--- src/rtl/ebus_pkg.sv ---
// ebus_pkg: shared types and helpers for the ebus responder
package ebus_pkg;
    typedef logic [35:0] word_t;
    typedef enum logic [2:0] {CONO = 3'd0, CONI = 3'd1, DATAO = 3'd2, DATAI = 3'd3} func_e;
    typedef enum logic [2:0] {IDLE, DECODE, DELAY, XFER, IGNORE} state_e;
    function automatic logic is_supported(logic [2:0] f);
        return !f[2];
    endfunction
    function automatic logic is_read(logic [2:0] f);
        return f == CONI || f == DATAI;
    endfunction
endpackage

--- src/rtl/ebus_responder_if.sv ---
// ebus_responder_if: initiator/responder handshake and data signals
interface ebus_responder_if;
    import ebus_pkg::*;
    logic ebusDemand;
    logic [6:0] ebusCS;
    logic [2:0] ebusFunc;
    word_t ebusDataIn;
    logic ebusXfer;
    word_t ebusDataOut;
    logic ebusDataOE;
    modport master(output ebusDemand, ebusCS, ebusFunc, ebusDataIn, input ebusXfer, ebusDataOut, ebusDataOE);
    modport slave(input ebusDemand, ebusCS, ebusFunc, ebusDataIn, output ebusXfer, ebusDataOut, ebusDataOE);
endinterface

--- src/rtl/ebus_delay_ctr.sv ---
// ebus_delay_ctr: loadable down-counter; zero rises the cycle after the count reaches 0
module ebus_delay_ctr (
    input  logic       clk,
    input  logic       resetN,
    input  logic       load,
    input  logic [3:0] val,
    output logic       zero
);
    logic [3:0] cnt;
    always_ff @(posedge clk or negedge resetN)
        if (!resetN) begin
            cnt <= '0;
            zero <= 1'b0;
        end else if (load) begin
            cnt <= val;
            zero <= 1'b0;
        end else begin
            cnt <= cnt - 4'(cnt != 4'd0);
            zero <= cnt == 4'd0;
        end
endmodule

--- src/rtl/ebus_responder.sv ---
// ebus_responder: ebus target answering CONO/CONI/DATAO/DATAI with a fixed acknowledge delay
module ebus_responder import ebus_pkg::*; #(
    parameter logic [6:0] MY_CS = 7'o14,
    parameter int XFER_DELAY = 3
) (
    input  logic clk,
    input  logic resetN,
    ebus_responder_if.slave bus,
    output word_t conoReg,
    output word_t dataoReg,
    input  word_t coniIn,
    input  word_t dataiIn
);
    state_e state, nxt;
    logic [2:0] func_q;
    word_t data_q, dout_d;
    logic zero, load, wr, rd;

    ebus_delay_ctr u_ctr (.clk(clk), .resetN(resetN), .load(load), .val(4'(XFER_DELAY - 1)), .zero(zero));

    always_ff @(posedge clk or negedge resetN)
        if (!resetN) begin
            state <= IDLE;
            func_q <= '0;
            data_q <= '0;
            bus.ebusXfer <= 1'b0;
            bus.ebusDataOE <= 1'b0;
            bus.ebusDataOut <= '0;
            conoReg <= '0;
            dataoReg <= '0;
        end else begin
            state <= nxt;
            if (state == DECODE) begin
                func_q <= bus.ebusFunc;
                data_q <= bus.ebusDataIn;
            end
            bus.ebusXfer <= nxt == XFER;
            bus.ebusDataOE <= rd;
            bus.ebusDataOut <= dout_d;
            if (wr && func_q == CONO) conoReg <= data_q;
            if (wr && func_q == DATAO) dataoReg <= data_q;
        end

    // Only transitions on a sampled-low demand lead back to IDLE, so held demand can't retrigger
    always_comb begin
        nxt = IDLE;
        case (state)
            IDLE:        nxt = !bus.ebusDemand ? IDLE : (bus.ebusCS == MY_CS ? DECODE : IGNORE);
            DECODE:      nxt = !bus.ebusDemand ? IDLE : (is_supported(bus.ebusFunc) ? DELAY : IGNORE);
            DELAY:       nxt = !bus.ebusDemand ? IDLE : (zero ? XFER : DELAY);
            XFER:        nxt = bus.ebusDemand ? XFER : IDLE;
            IGNORE:      nxt = bus.ebusDemand ? IGNORE : IDLE;
            default:     nxt = IDLE;
        endcase
    end

    always_comb begin
        load = state == DECODE;
        wr = state == DELAY && nxt == XFER;
        rd = nxt == XFER && is_read(func_q);
        dout_d = !rd ? '0 : (func_q == CONI ? coniIn : dataiIn);
    end
endmodule
--- src/flat_wrapper.sv ---
// flat-port wrapper written by rule: the top's interface ports become plain ports
module ebus_responder_flat import ebus_pkg::*;
#(
    parameter logic [6:0] MY_CS = 7'o14,
    parameter int XFER_DELAY = 3
)
  (clk, resetN, conoReg, dataoReg, coniIn, dataiIn, bus_ebusDemand, bus_ebusCS, bus_ebusFunc, bus_ebusDataIn, bus_ebusXfer, bus_ebusDataOut, bus_ebusDataOE);
  ebus_responder_if bus_i ();
  input  logic clk;
  input  logic resetN;
  output word_t conoReg;
  output word_t dataoReg;
  input  word_t coniIn;
  input  word_t dataiIn;
  input wire logic [$bits(bus_i.ebusDemand)-1:0] bus_ebusDemand;
  input wire logic [$bits(bus_i.ebusCS)-1:0] bus_ebusCS;
  input wire logic [$bits(bus_i.ebusFunc)-1:0] bus_ebusFunc;
  input wire logic [$bits(bus_i.ebusDataIn)-1:0] bus_ebusDataIn;
  output wire logic [$bits(bus_i.ebusXfer)-1:0] bus_ebusXfer;
  output wire logic [$bits(bus_i.ebusDataOut)-1:0] bus_ebusDataOut;
  output wire logic [$bits(bus_i.ebusDataOE)-1:0] bus_ebusDataOE;
  assign bus_i.ebusDemand = bus_ebusDemand;
  assign bus_i.ebusCS = bus_ebusCS;
  assign bus_i.ebusFunc = bus_ebusFunc;
  assign bus_i.ebusDataIn = bus_ebusDataIn;
  assign bus_ebusXfer = bus_i.ebusXfer;
  assign bus_ebusDataOut = bus_i.ebusDataOut;
  assign bus_ebusDataOE = bus_i.ebusDataOE;
  ebus_responder #(.MY_CS(MY_CS), .XFER_DELAY(XFER_DELAY)) u_core (.clk(clk), .resetN(resetN), .bus(bus_i), .conoReg(conoReg), .dataoReg(dataoReg), .coniIn(coniIn), .dataiIn(dataiIn));
endmodule
--- config.mk ---
export PLATFORM = ihp-sg13g2
export DESIGN_NAME = ebus_responder_flat
export DESIGN_NICKNAME = d
export VERILOG_FILES = /design/src/rtl/ebus_pkg.sv /design/src/rtl/ebus_responder_if.sv /design/src/rtl/ebus_delay_ctr.sv /design/src/rtl/ebus_responder.sv /design/src/flat_wrapper.sv
export SDC_FILE = /design/constraint.sdc
export NUM_CORES = 1
export LEC_CHECK = 0
export BUFFER_PORTS_ARGS = -buffer_cell sg13g2_buf_2
export CAP_MARGIN = 40
export CORE_UTILIZATION = 45
export DETAILED_ROUTE_END_ITERATION = 10
export PLACE_DENSITY = 0.75
export SYNTH_ARGS = -nofsm -noshare
export SYNTH_HDL_FRONTEND = slang
export SYNTH_SLANG_ARGS = --single-unit
export TNS_END_PERCENT = 5
--- constraint.sdc ---
create_clock -name clk -period 1.4 [get_ports clk]
set_input_delay 0.14 -clock clk [delete_from_list [all_inputs] [get_ports clk]]
set_output_delay 0.14 -clock clk [all_outputs]
set_load 0.005 [all_outputs]
# Word level (Yosys, flattened, before mapping)
# Cells that the tools add are included.
# classes
n_addsub	1
n_eq_ne	9
muxes	13
n_reduce_logical	9
# op_table
cell	count
2-to-1 mux 36 bit	2
2-to-1 mux 3 bit	6
equality test 3 x 2 -> 1 bit, second input constant	5
case mux 3 bit (5 select lines)	1
equality test 7 x 4 -> 1 bit, second input constant	1
equality test 3 x 1 -> 1 bit, second input constant	2
zero test 3 bit	2
logical AND 1 bit	4
zero test 4 bit	1
2-to-1 mux 4 bit	1
nonzero test 4 bit	1
subtractor 4 x 1 -> 4 bit	1
equality test 3 bit, second input constant	1
2-to-1 mux 1 bit	2
2-to-1 mux 2 bit	1
logical OR 1 bit	1
# totals
register_bits	157
in_bits	121
output_inout_bits	110
wordCells	42

# Logic depth before layout (Yosys ltp)
# Gate-level depths: netlist (run 1).
# depth
word_depth	7
depth_mapped	6
depth_no_buf	3

# Cells and area by module
# From an unflattened synthesis (run 1), not the netlist that was laid out.
# unflattened
cells_unflattened	451
area_unflattened_um2	11590.3
# by_module_without_submodules
module	instances	cells_each	area_each_um2	seq_area_each_um2
ebus_responder	1	427	11169.4	7446.3
ebus_delay_ctr	1	24	420.9	244.9

# Worst setup path before layout (run 1)
# No wires, ideal clock.
# synth_timing
path_type	register to register
start	register u_core.state[1]
end	register u_core.dataoReg[10]
setup_ns	0.118
arrival_ns	0.859
required_time_ns	1.282
slack_ns	0.423
path_stages_with_launch	7
path_buffers	3
period_less_slack_ns	0.977
path_cell_list	dfrbpq_1 > buf_8 > nand3b_1 > or4_1 > buf_8 > buf_16 > mux2_1
# synth_via
elab_chain_len	5
elab_cells_between_ends	9
cone_classes	5 x eq/ne; 1 x mux; 3 x reduce/logical
# synth_lines
item	line_no	text
start: declaration	ebus_responder.sv:14	state_e state, nxt;
start signal: assignment	ebus_responder.sv:32	state <= nxt;
equality test 3 bit (tied with other cells)	ebus_responder.sv:47	case (state)
case mux 3 bit (5 select lines)	ebus_responder.sv:47	
equality test 3 x 2 -> 1 bit	ebus_responder.sv:59	wr = state == DELAY && nxt == XFER;
logical AND 1 bit (*)	ebus_responder.sv:59	
logical AND 1 bit (*)	ebus_responder.sv:41	if (wr && func_q == DATAO) dataoReg <= data_q;
end signal: assignment	ebus_responder.sv:41	
end: declaration	ebus_responder.sv:10	output word_t dataoReg,
# Every way passes the cells marked *; elsewhere a longest branch is shown, timed or not.
# A chain may end at the register's enable or synchronous reset.

# Final worst setup path (run 1)
# layout_timing
start	register u_core.func_q[1]
end	register, netlist name u_core.bus.ebusDataOut[12]
# layout_via
elab_chain_len	4
elab_cells_between_ends	6
cone_classes	2 x eq/ne; 2 x mux; 2 x reduce/logical
# layout_lines
item	line_no	text
start: declaration	ebus_responder.sv:15	logic [2:0] func_q;
start signal: assignment	ebus_responder.sv:34	func_q <= bus.ebusFunc;
equality test 3 x 1 -> 1 bit or equality test 3 x 2 -> 1 bit (tied branches)	ebus_pkg.sv:10, ebus_responder.sv:61	
logical OR 1 bit	ebus_pkg.sv:10	return f == CONI || f == DATAI;
logical AND 1 bit	ebus_responder.sv:60	rd = nxt == XFER && is_read(func_q);
2-to-1 mux 36 bit (*)	ebus_responder.sv:61	dout_d = !rd ? '0 : (func_q == CONI ? coniIn : dataiIn);
net u_core.dout_d[12]	ebus_responder.sv:16	word_t data_q, dout_d;
# The timed path passes the listed nets; every way through them passes the cells marked *.

==> flow_summary.toml, run 1 <==
[run_status]
run_status = "finished with violations"
failed_checks = "max-fanout violations"

[die]
floorplan.initialDensity_pct = 46.4
fp.coreArea_um2 = 24600
num_io_pins = 231
floorplan.die_area_um2 = 37800
std_cell_rows = 41
fp.dieW_um = 194
die-height_um = 194
taps = 0

[sta]
final-setup-viol-count = 0
post-route-worst-setup-slack_ns = 0.123
rsz0062_at_grt = "no"
final.min_clock_period_ns = 1.28
fanout_violations = 1
timing_hold_violations_final = 0
fmaxAchievable_ghz = 0.783
slew-limit-headroom_pct = 90.1
drv_slew = 0
setup_tns_ns = 0
transition_time_of_the_tightest_slew_check_pin_ns = 0.249
finalCritPeriodShare_pct = 91.2
finClkSkew_ns = 0.00950

[final_layout]
fillerInstances = 1000
antenna_cells = 0
ff_latch_area_um2 = 7690
multi_input_comb_area_um2 = 3310
post-route-util_pct = 67.9
flow.area_growth_from_synthesis_pct = 46.3
layout_commonest_cell = "sg13g2_buf_2"
layout_common_cells = "sg13g2_buf_2, sg13g2_dfrbpq_1, sg13g2_mux2_1"
nets_finish = 986
layout-drive-gt1-share_pct = 35.0

[pwr]
share_of_power_burned_in_registers_pct = 53.6
cell_internal_power_mw = 9.78
vdd_ir_drop_max_mv = 9.61
p_sw_mw = 1.67
netSwitchingFraction_pct = 14.6
total_power_per_unit_cell_area_nw_per_um2 = 684
part_of_the_total_power_dissipated_in_combinational_logic_pct = 3.8
p_leak_nw = 668
clock_power_share_pct = 42.6

[critical_path]
critical-path-max-stage-delay_ns = 0.20
critical_path.most_common_cell = "sg13g2_buf_1"
capturing_element_type_of_the_critical_path = "flip-flop"
launching_instance_or_port_of_the_critical_path = "u_core.func_q[1]$_DFFE_PN0P_"
cpLargestDelayFamily = "buffers and inverters"
startpoint_type = "flip-flop"
crit_path_max_fanout = 8
worstPathArrival_ns = 1.52
timing.reg2reg.worst_path_depth = 7
worstReg2RegStart = "u_core.func_q[1]$_DFFE_PN0P_"
worst_setup_path_endpoint = "u_core.bus.ebusDataOut[12]$_DFF_PN0_"
worst-path-buf-inv = 5
crit_path_cell_trace = "inv_1 > buf_1 > buf_2 > buf_1 > buf_1 > a21oi_1 > nor2_1"
cp.required_ns = 1.64
setup.worst_path.class = "reg2reg"
worstReg2RegEnd = "u_core.bus.ebusDataOut[12]$_DFF_PN0_"
slowest_stage = "sg13g2_dfrbpq_1"
crit_cells = 7
rrSetupSlack_ns = 0.12

[flow_run]
max_cap_violations = 0

[placed_design]
global_placement_routability_congestion = 0.596
port_buffers = 230
dp_worst_setup_slack_ns = 0.146
dpl.hpwl_mm = 18.8

[synthesis]
synthXorXnorAreaFrac_pct = 0
dominant_combinational_cell_family_by_area_after_synthesis = "multiplexers"
average_instance_area_after_synthesis_um2 = 25.8
yosys-mux-area-fraction_pct = 17.7
synthesis.yosys.warnings = 1
synth-compound-area-share_pct = 3.36
synth_sequential_area_ratio_pct = 67.3
mappedNetlistNets = 565
synthesized_flop_and_latch_total = 157
synthDistinctLibCells = 24
synthCells = 444
synthesized_area_fraction_occupied_by_and_or_nand_nor_cells_pct = 7.84
mappedNetlistArea_um2 = 11400

[global_routing]
first_pass_grt_wire_length_mm = 41.5
gr-usage-all-layers_pct = 9.64
grt.overflow.total = 0
grt_pass1_vias = 5324
maximum_number_of_pins_on_one_net_before_global_route_repair = 17
grt_antenna_before_repair = 0

[route]
drt-pass1-iter-count = 5
routedLengthmetal2_mm = 15.3
wl_mm = 27.3
detailedRoute.firstIterationViolations = 281
detail-route-antenna-nets = 0
metal3WireLength_mm = 10.8
amount_of_wire_on_metal4_after_detailed_routing_mm = 1.20
drt-wirelength-per-cell_um = 31.5
drc = 0
viasPerCell = 5.72
detailed_route_via_count = 4953

[clock_tree]
cts_tree = "built"
clock_insertion_delay_at_the_later_pin_of_the_skew_report_ns = 0.37
cts.sinks = 157
clock_slew_at_the_register_clock_pins_of_the_worst_setup_and_hold_paths_ns = 0.03
cts_max_path_buffers = 3
cts_htree_levels = 5
cts-root-buf = "sg13g2_buf_8"
post_cts_resized = 0
cts_inserted_buffers = 49

[hold_path]
hold_path.class = "in2reg"
## through the flow
step / instances / power, mW / hold slack [ns] / instance area (µm²)
3_5_place_dp: 722 / 6.44 / 0.293 / 13700
6_report: 866 / 11.4 / 0.00840 / 16700
3_3_place_gp: 722 / 6.43 / 0.274 / 13700
4_1_cts: 866 / 11.5 / 0.000511 / 16700
2_1_floorplan: 444 / 6.24 / 0.237 / 11400
5_1_grt: 866 / 11.7 / 0.00266 / 16700
## sequential cells by signal (all words and copies together) (netlist names)
name and flops:
u_core.bus.ebusXfer 1, u_core.dataoReg 36, u_core.state 3, u_core.bus.ebusDataOut 36
u_core.u_ctr.zero 1, u_core.bus.ebusDataOE 1, u_core.func_q 3, u_core.conoReg 36
u_core.data_q 36, u_core.u_ctr.cnt 4
## worst min path at each step
| stage | from | end | slack, ns | cells after the start |
|---|---|---|---|---|
| finish | dataiIn[35] | u_core.bus.ebusDataOut[35]$_DFF_PN0_ | 0.008 | 4 |
| global route | dataiIn[15] | u_core.bus.ebusDataOut[15]$_DFF_PN0_ | 0.003 | 4 |
| CTS | dataiIn[21] | u_core.bus.ebusDataOut[21]$_DFF_PN0_ | 0.0005 | 4 |
| detailed placement | u_core.u_ctr.cnt[0]$_DFF_PN0_ | u_core.u_ctr.cnt[0]$_DFF_PN0_ | 0.29 | 1 |
| global placement | u_core.u_ctr.cnt[0]$_DFF_PN0_ | u_core.u_ctr.cnt[0]$_DFF_PN0_ | 0.27 | 1 |
| floorplan | resetN | u_core.bus.ebusDataOE$_DFF_PN0_ | 0.24 | 0 |
## routing by layer
layer	up-vias	part of all wire [%]	track usage, %
Metal5	-	0	0
Metal4	0	4.4	0.569
Metal3	141	39	13.6
Metal2	2309	56	25.8
Metal1	2503	-	-
## synth_stat cells, drive strengths merged
cell type	number	share of area [%]
a21o	1	0.11
a21oi	38	3.0
and2	37	2.9
buf	25	3.6
dfrbpq	157	67
inv	5	0.24
mux2	111	18
nand2	4	0.25
nand2b	1	0.079
nand3	1	0.079
nand3b	3	0.33
nand4	2	0.19
nor2	42	2.7
nor2b	4	0.32
nor3	3	0.24
nor4	3	0.38
o21ai	3	0.24
or2	3	0.24
or4	1	0.13
## final cells by class
cell class	instances	area share (%)
clock inverters	3	0.0976
inverters	5	0.163
repair buffers	395	25.0
clock buffers	49	8.99
flip-flops and latches	157	46.0
multi-input cells	257	19.8
## logic make-up after synthesis
family                 Yosys count
AO/OA/AOI/OAI                   42
buffers and inverters           30
flip-flops                     157
multiplexers                   111
AND/OR/NAND/NOR                104
## repair_timing
item,in CTS,in global routing
hold endpoints to repair,76,0
hold buffers,92,0
setup buffers,0,0
## power groups by stage
stage	clock network, mW	registers (mW)	logic, mW
after floorplan	0	6.18	0.0593
after global placement	0	6.18	0.257
after detailed placement	0	6.18	0.265
after CTS	4.92	6.13	0.424
after global routing	5.14	6.13	0.466
final	4.88	6.13	0.435
## worst min-delay path, cell delays in order
cell and delay [ns]:
sg13g2_buf_2 0.06, sg13g2_and2_1 0.07, sg13g2_a21oi_1 0.04, sg13g2_nor2_1 0.03
No activity file was read; power rests on OpenSTA's default activity.
==> inputs of run 2 (changes only) <==
- CORE_UTILIZATION: 45 -> 46
- PLACE_DENSITY: 0.75 -> 0.79
- clock period: 1.4 -> 1.1 ns (I/O delays scaled with it)
==> flow_summary.toml, run 2 (synthesized netlist as in run 1, its figures left out) <==
[die]
num_io_pins = 231
floorplan.die_area_um2 = 37100
fp.dieW_um = 193
taps = 0
die-height_um = 193
floorplan.initialDensity_pct = 47.0
fp.coreArea_um2 = 24300
std_cell_rows = 41

[hold_path]
hp-start = "bus_ebusCS[6]"
hold_depth = 4
hold_path_end = "u_core.state[0]$_DFF_PN0_"
hold_path.class = "in2reg"

[clock_tree]
cts.sinks = 157
cts_inserted_buffers = 49
cts_max_path_buffers = 3
cts_htree_levels = 5
cts_tree = "built"
clock_insertion_delay_at_the_later_pin_of_the_skew_report_ns = 0.37
cts-root-buf = "sg13g2_buf_8"
clock_slew_at_the_register_clock_pins_of_the_worst_setup_and_hold_paths_ns = 0.03

[placed_design]
placement_stage_cell_area_um2 = 13800
port_buffers = 230
dpl.hpwl_mm = 19.8
global_placement_routability_congestion = 0.585
place_inst = 729

[sta]
final-setup-viol-count = 1
post-route-worst-setup-slack_ns = -0.00222
timing_hold_violations_final = 0
finClkSkew_ns = 0.00957
transition_time_of_the_tightest_slew_check_pin_ns = 0.237
slew-limit-headroom_pct = 90.5
fmaxAchievable_ghz = 0.907
fanout_violations = 1
final.min_clock_period_ns = 1.10
whs_ns = 0.0220
drv_slew = 0
rsz0062_at_grt = "yes"
finalCritPeriodShare_pct = 100

[final_layout]
layout_commonest_cell = "sg13g2_buf_2"
stdcell_count = 899
fin_area_um2 = 17400
layout-drive-gt1-share_pct = 36.4
fillerInstances = 926
nets_finish = 1019
layout_common_cells = "sg13g2_buf_2, sg13g2_dfrbpq_1, sg13g2_dlygate4sd3_1"
post-route-util_pct = 71.4
antenna_cells = 0
flow.area_growth_from_synthesis_pct = 51.9

[route]
detailedRoute.firstIterationViolations = 338
drc = 0
wl_mm = 29.3
viasPerCell = 5.79
drt-pass1-iter-count = 5
detailed_route_via_count = 5204
detail-route-antenna-nets = 0
drt-wirelength-per-cell_um = 32.6

[global_routing]
maximum_number_of_pins_on_one_net_before_global_route_repair = 17
grt_antenna_before_repair = 0
gr-usage-all-layers_pct = 10.5
first_pass_grt_wire_length_mm = 43.0
grt_pass1_vias = 5456
grt.overflow.total = 0

[critical_path]
startpoint_type = "flip-flop"
rrSetupSlack_ns = -0.002
setup.worst_path.class = "reg2reg"
capturing_element_type_of_the_critical_path = "flip-flop"
critical-path-max-stage-delay_ns = 0.20
cp.required_ns = 1.35
timing.reg2reg.worst_path_depth = 6
crit_path_max_fanout = 8
crit_path_cell_trace = "nand3b_1 > buf_2 > nor4_2 > buf_8 > buf_4 > mux2_1"
slowest_stage = "sg13g2_dfrbpq_1"
worstReg2RegStart = "u_core.state[1]$_DFF_PN0_"
worstReg2RegEnd = "u_core.conoReg[20]$_DFFE_PN0P_"
worstPathArrival_ns = 1.35

[run_status]
failed_checks = "max-fanout violations, negative setup slack"
run_status = "finished with violations"

[pwr]
cell_internal_power_mw = 12.5
total_power_per_unit_cell_area_nw_per_um2 = 842
p_leak_nw = 629
vdd_ir_drop_max_mv = 10.6
clock_power_share_pct = 42.4
p_sw_mw = 2.13
part_of_the_total_power_dissipated_in_combinational_logic_pct = 4.2
share_of_power_burned_in_registers_pct = 53.4
total_power_mw = 14.6
netSwitchingFraction_pct = 14.5

[flow_run]
max_cap_violations = 0
run 2: cell types whose count changed in the layout (fill, tap and decap cells not counted), sizes merged:
cell         previous run  this run
buf                   352       363
dlygate4sd3            92       114
run 2: how the worst max path moves through the flow:
stage | cells after the start | start | to | slack [ns]
detailed placement | 6 | bus_ebusDemand | u_core.conoReg[28]$_DFFE_PN0P_ | -0.05
floorplan | 6 | u_core.state[1]$_DFF_PN0_ | u_core.dataoReg[10]$_DFFE_PN0P_ | 0.12
global placement | 6 | bus_ebusDemand | u_core.dataoReg[30]$_DFFE_PN0P_ | 0.04
CTS | 5 | u_core.func_q[2]$_DFFE_PN0P_ | u_core.dataoReg[34]$_DFFE_PN0P_ | -0.01
finish | 6 | u_core.state[1]$_DFF_PN0_ | u_core.conoReg[20]$_DFFE_PN0P_ | -0.002
global route | 5 | u_core.state[2]$_DFF_PN0_ | u_core.data_q[14]$_DFFE_PN0P_ | -0.05
run 2: timing repair:
action | 4_1_cts | 5_1_grt
setup buffers | 0 | 4
resized for setup | 2 | 26
endpoints found under the hold margin | 77 | 0
pin swaps | 0 | 2
endpoints found under the setup margin | 16 | 93
cloned | 0 | 0
hold buffers | 114 | 0
run 2: power by group through the flow:
stage | registers, mW | clock network, mW | logic [mW]
after floorplan | 7.86 | 0 | 0.0755
after global placement | 7.86 | 0 | 0.333
after detailed placement | 7.86 | 0 | 0.344
after CTS | 7.80 | 6.23 | 0.595
after global routing | 7.80 | 6.49 | 0.660
final | 7.80 | 6.20 | 0.621
run 2: critical path, delay by kind of cell (launching register included):
kind / cells / cell delay (ns)
multiplexers: 1 / 0.16
flip-flops: 1 / 0.20
AND/OR/NAND/NOR: 2 / 0.27
buffers and inverters: 3 / 0.36
run 2: stage by stage:
stage	setup WS [ns]	TNS, ns
2_1_floorplan	0.123	0
3_3_place_gp	0.0402	0
3_5_place_dp	-0.0469	-0.254
4_1_cts	-0.0114	-0.0398
5_1_grt	-0.0455	-0.854
6_report	-0.00222	-0.00222
run 2: final cells by class:
type	count	area, µm²	share of cell area (%)
clock buffer	49	1500	8.66
sequential	157	7690	44.3
inverter	5	27.2	0.157
timing repair buffer	428	4820	27.8
multi-input combinational	257	3310	19.0
clock inverter	3	16.3	0.0940
run 2: layer usage:
layer	up-vias	global-route usage (%)	wire [µm]
Metal5	-	0	0
Metal4	0	1.11	1760
Metal3	197	14.5	11400
Metal2	2440	28.0	16200
Metal1	2567	-	-
==> inputs of run 3 (changes only) <==
- SETUP_SLACK_MARGIN: not set -> 0.1
==> flow_summary.toml, run 3 (synthesized netlist as in run 1, its figures left out) <==
[run_status]
run_status = "finished with violations"
failed_checks = "max-fanout violations"

[route]
detailed_route_via_count = 5235
viasPerCell = 5.81
detail-route-antenna-nets = 0
drt-pass1-iter-count = 4
wl_mm = 29.9
drt-wirelength-per-cell_um = 33.1
drc = 0
detailedRoute.firstIterationViolations = 375

[flow_run]
max_cap_violations = 0

[global_routing]
maximum_number_of_pins_on_one_net_before_global_route_repair = 17
grt.overflow.total = 0
first_pass_grt_wire_length_mm = 43.2
gr-usage-all-layers_pct = 10.6
grt_pass1_vias = 5488
grt_antenna_before_repair = 0

[critical_path]
timing.reg2reg.worst_path_depth = 6
setup.worst_path.class = "reg2reg"
crit_path_max_fanout = 8
worstPathArrival_ns = 1.34
crit_path_cell_trace = "nand3b_1 > buf_2 > nor4_2 > buf_8 > buf_4 > mux2_1"
capturing_element_type_of_the_critical_path = "flip-flop"
slowest_stage = "sg13g2_dfrbpq_2"
critical-path-max-stage-delay_ns = 0.20
startpoint_type = "flip-flop"
cp.required_ns = 1.35

[final_layout]
ff_latch_area_um2 = 7700
multi_input_comb_area_um2 = 3340
fin_area_um2 = 17700
nets_finish = 1021
antenna_cells = 0
layout-drive-gt1-share_pct = 38.0
layout_commonest_cell = "sg13g2_buf_2"
fillerInstances = 897
layout_common_cells = "sg13g2_buf_2, sg13g2_dfrbpq_1, sg13g2_dlygate4sd3_1"
flow.area_growth_from_synthesis_pct = 54.7

[clock_tree]
clock_insertion_delay_at_the_later_pin_of_the_skew_report_ns = 0.37
cts_inserted_buffers = 49
clock_slew_at_the_register_clock_pins_of_the_worst_setup_and_hold_paths_ns = 0.03
cts_htree_levels = 5
cts_tree = "built"
cts.sinks = 157
cts_max_path_buffers = 3
cts-root-buf = "sg13g2_buf_8"

[pwr]
p_leak_nw = 617
vdd_ir_drop_max_mv = 11.0
total_power_per_unit_cell_area_nw_per_um2 = 827
clock_power_share_pct = 42.4
cell_internal_power_mw = 12.5
part_of_the_total_power_dissipated_in_combinational_logic_pct = 4.3
netSwitchingFraction_pct = 14.6
p_sw_mw = 2.13
share_of_power_burned_in_registers_pct = 53.3

[die]
taps = 0
fp.coreArea_um2 = 24300
num_io_pins = 231
floorplan.initialDensity_pct = 47.0
floorplan.die_area_um2 = 37100
fp.dieW_um = 193
die-height_um = 193
std_cell_rows = 41

[sta]
final-setup-viol-count = 0
slew-limit-headroom_pct = 90.5
drv_slew = 0
finClkSkew_ns = 0.00529
timing_hold_violations_final = 0
final.min_clock_period_ns = 1.09
rsz0062_at_grt = "yes"
fanout_violations = 1
post-route-worst-setup-slack_ns = 0.00670
fmaxAchievable_ghz = 0.915
finalCritPeriodShare_pct = 99.4
transition_time_of_the_tightest_slew_check_pin_ns = 0.237

[placed_design]
placement_stage_cell_area_um2 = 13800
port_buffers = 230
dp_worst_setup_slack_ns = -0.0469
global_placement_routability_congestion = 0.585
dpl.hpwl_mm = 19.8

[hold_path]
hold_path.class = "in2reg"
hold_depth = 4
==> run 3: metrics by stage <==
| step | total power, mW | std cells | util, % | TNS (ns) | hold WS [ns] |
|---|---|---|---|---|---|
| finish | 14.6 | 901 | 72.7 | 0 | 0.0318 |
| global route | 15.0 | 901 | 72.7 | -0.518 | 0.0125 |
| CTS | 14.6 | 898 | 71.2 | 0 | 0.00136 |
| detailed placement | 8.21 | 729 | 56.9 | -0.254 | 0.301 |
| global placement | 8.19 | 727 | 56.9 | 0 | 0.273 |
| floorplan | 7.94 | 444 | - | 0 | 0.207 |
==> run 3: metal layers <==
metal / part of all wire [%] / global-route usage, % / wire length [µm]
Metal5: 0 / 0 / 0
Metal4: 5.0 / 0.937 / 1510
Metal3: 38 / 14.6 / 11500
Metal2: 56 / 28.2 / 16900
==> run 3: path summary, 6_finish.rpt <==
kind	slack, ns	from	to
worst min-delay path	0.03	bus_ebusDemand	u_core.state[2]$_DFF_PN0_
max in group asynchronous	0.50	resetN	u_core.dataoReg[26]$_DFFE_PN0P_
worst max register to register	0.007	u_core.state[1]$_DFF_PN0_	u_core.conoReg[18]$_DFFE_PN0P_
worst max-delay path	0.007	u_core.state[1]$_DFF_PN0_	u_core.conoReg[18]$_DFFE_PN0P_
min in group asynchronous	0.13	resetN	u_core.dataoReg[33]$_DFFE_PN0P_
worst min register to register	0.31	u_core.u_ctr.cnt[0]$_DFF_PN0_	u_core.u_ctr.cnt[0]$_DFF_PN0_
==> run 3: what timing repair did <==
item                                   CTS  global route
hold buffers                           115             0
endpoints found under the hold margin   77             0
pin swaps                                1             2
setup endpoints to repair              120           145
setup buffers                            2             3
gates resized for setup                 14            51
==> run 3: area by class of cell <==
type	count	area share, %
multi-input combinational	257	18.9
sequential	157	43.5
timing repair buffer	430	28.9
inverter	5	0.154
clock buffer	49	8.50
clock inverter	3	0.0923
==> run 3: critical path: cells and delay by family (launching register included) <==
family        cells  cell delay (ns)
buf+inv           3             0.37
simple gates      2             0.23
flops             1             0.20
mux               1             0.17
==> run 3: power by group through the flow <==
stage / clock network, mW / logic [mW] / registers [mW]
global placement: 0 / 0.333 / 7.86
detailed placement: 0 / 0.344 / 7.86
global route: 6.49 / 0.672 / 7.80
floorplan: 0 / 0.0755 / 7.86
CTS: 6.23 / 0.598 / 7.80
finish: 6.20 / 0.633 / 7.80
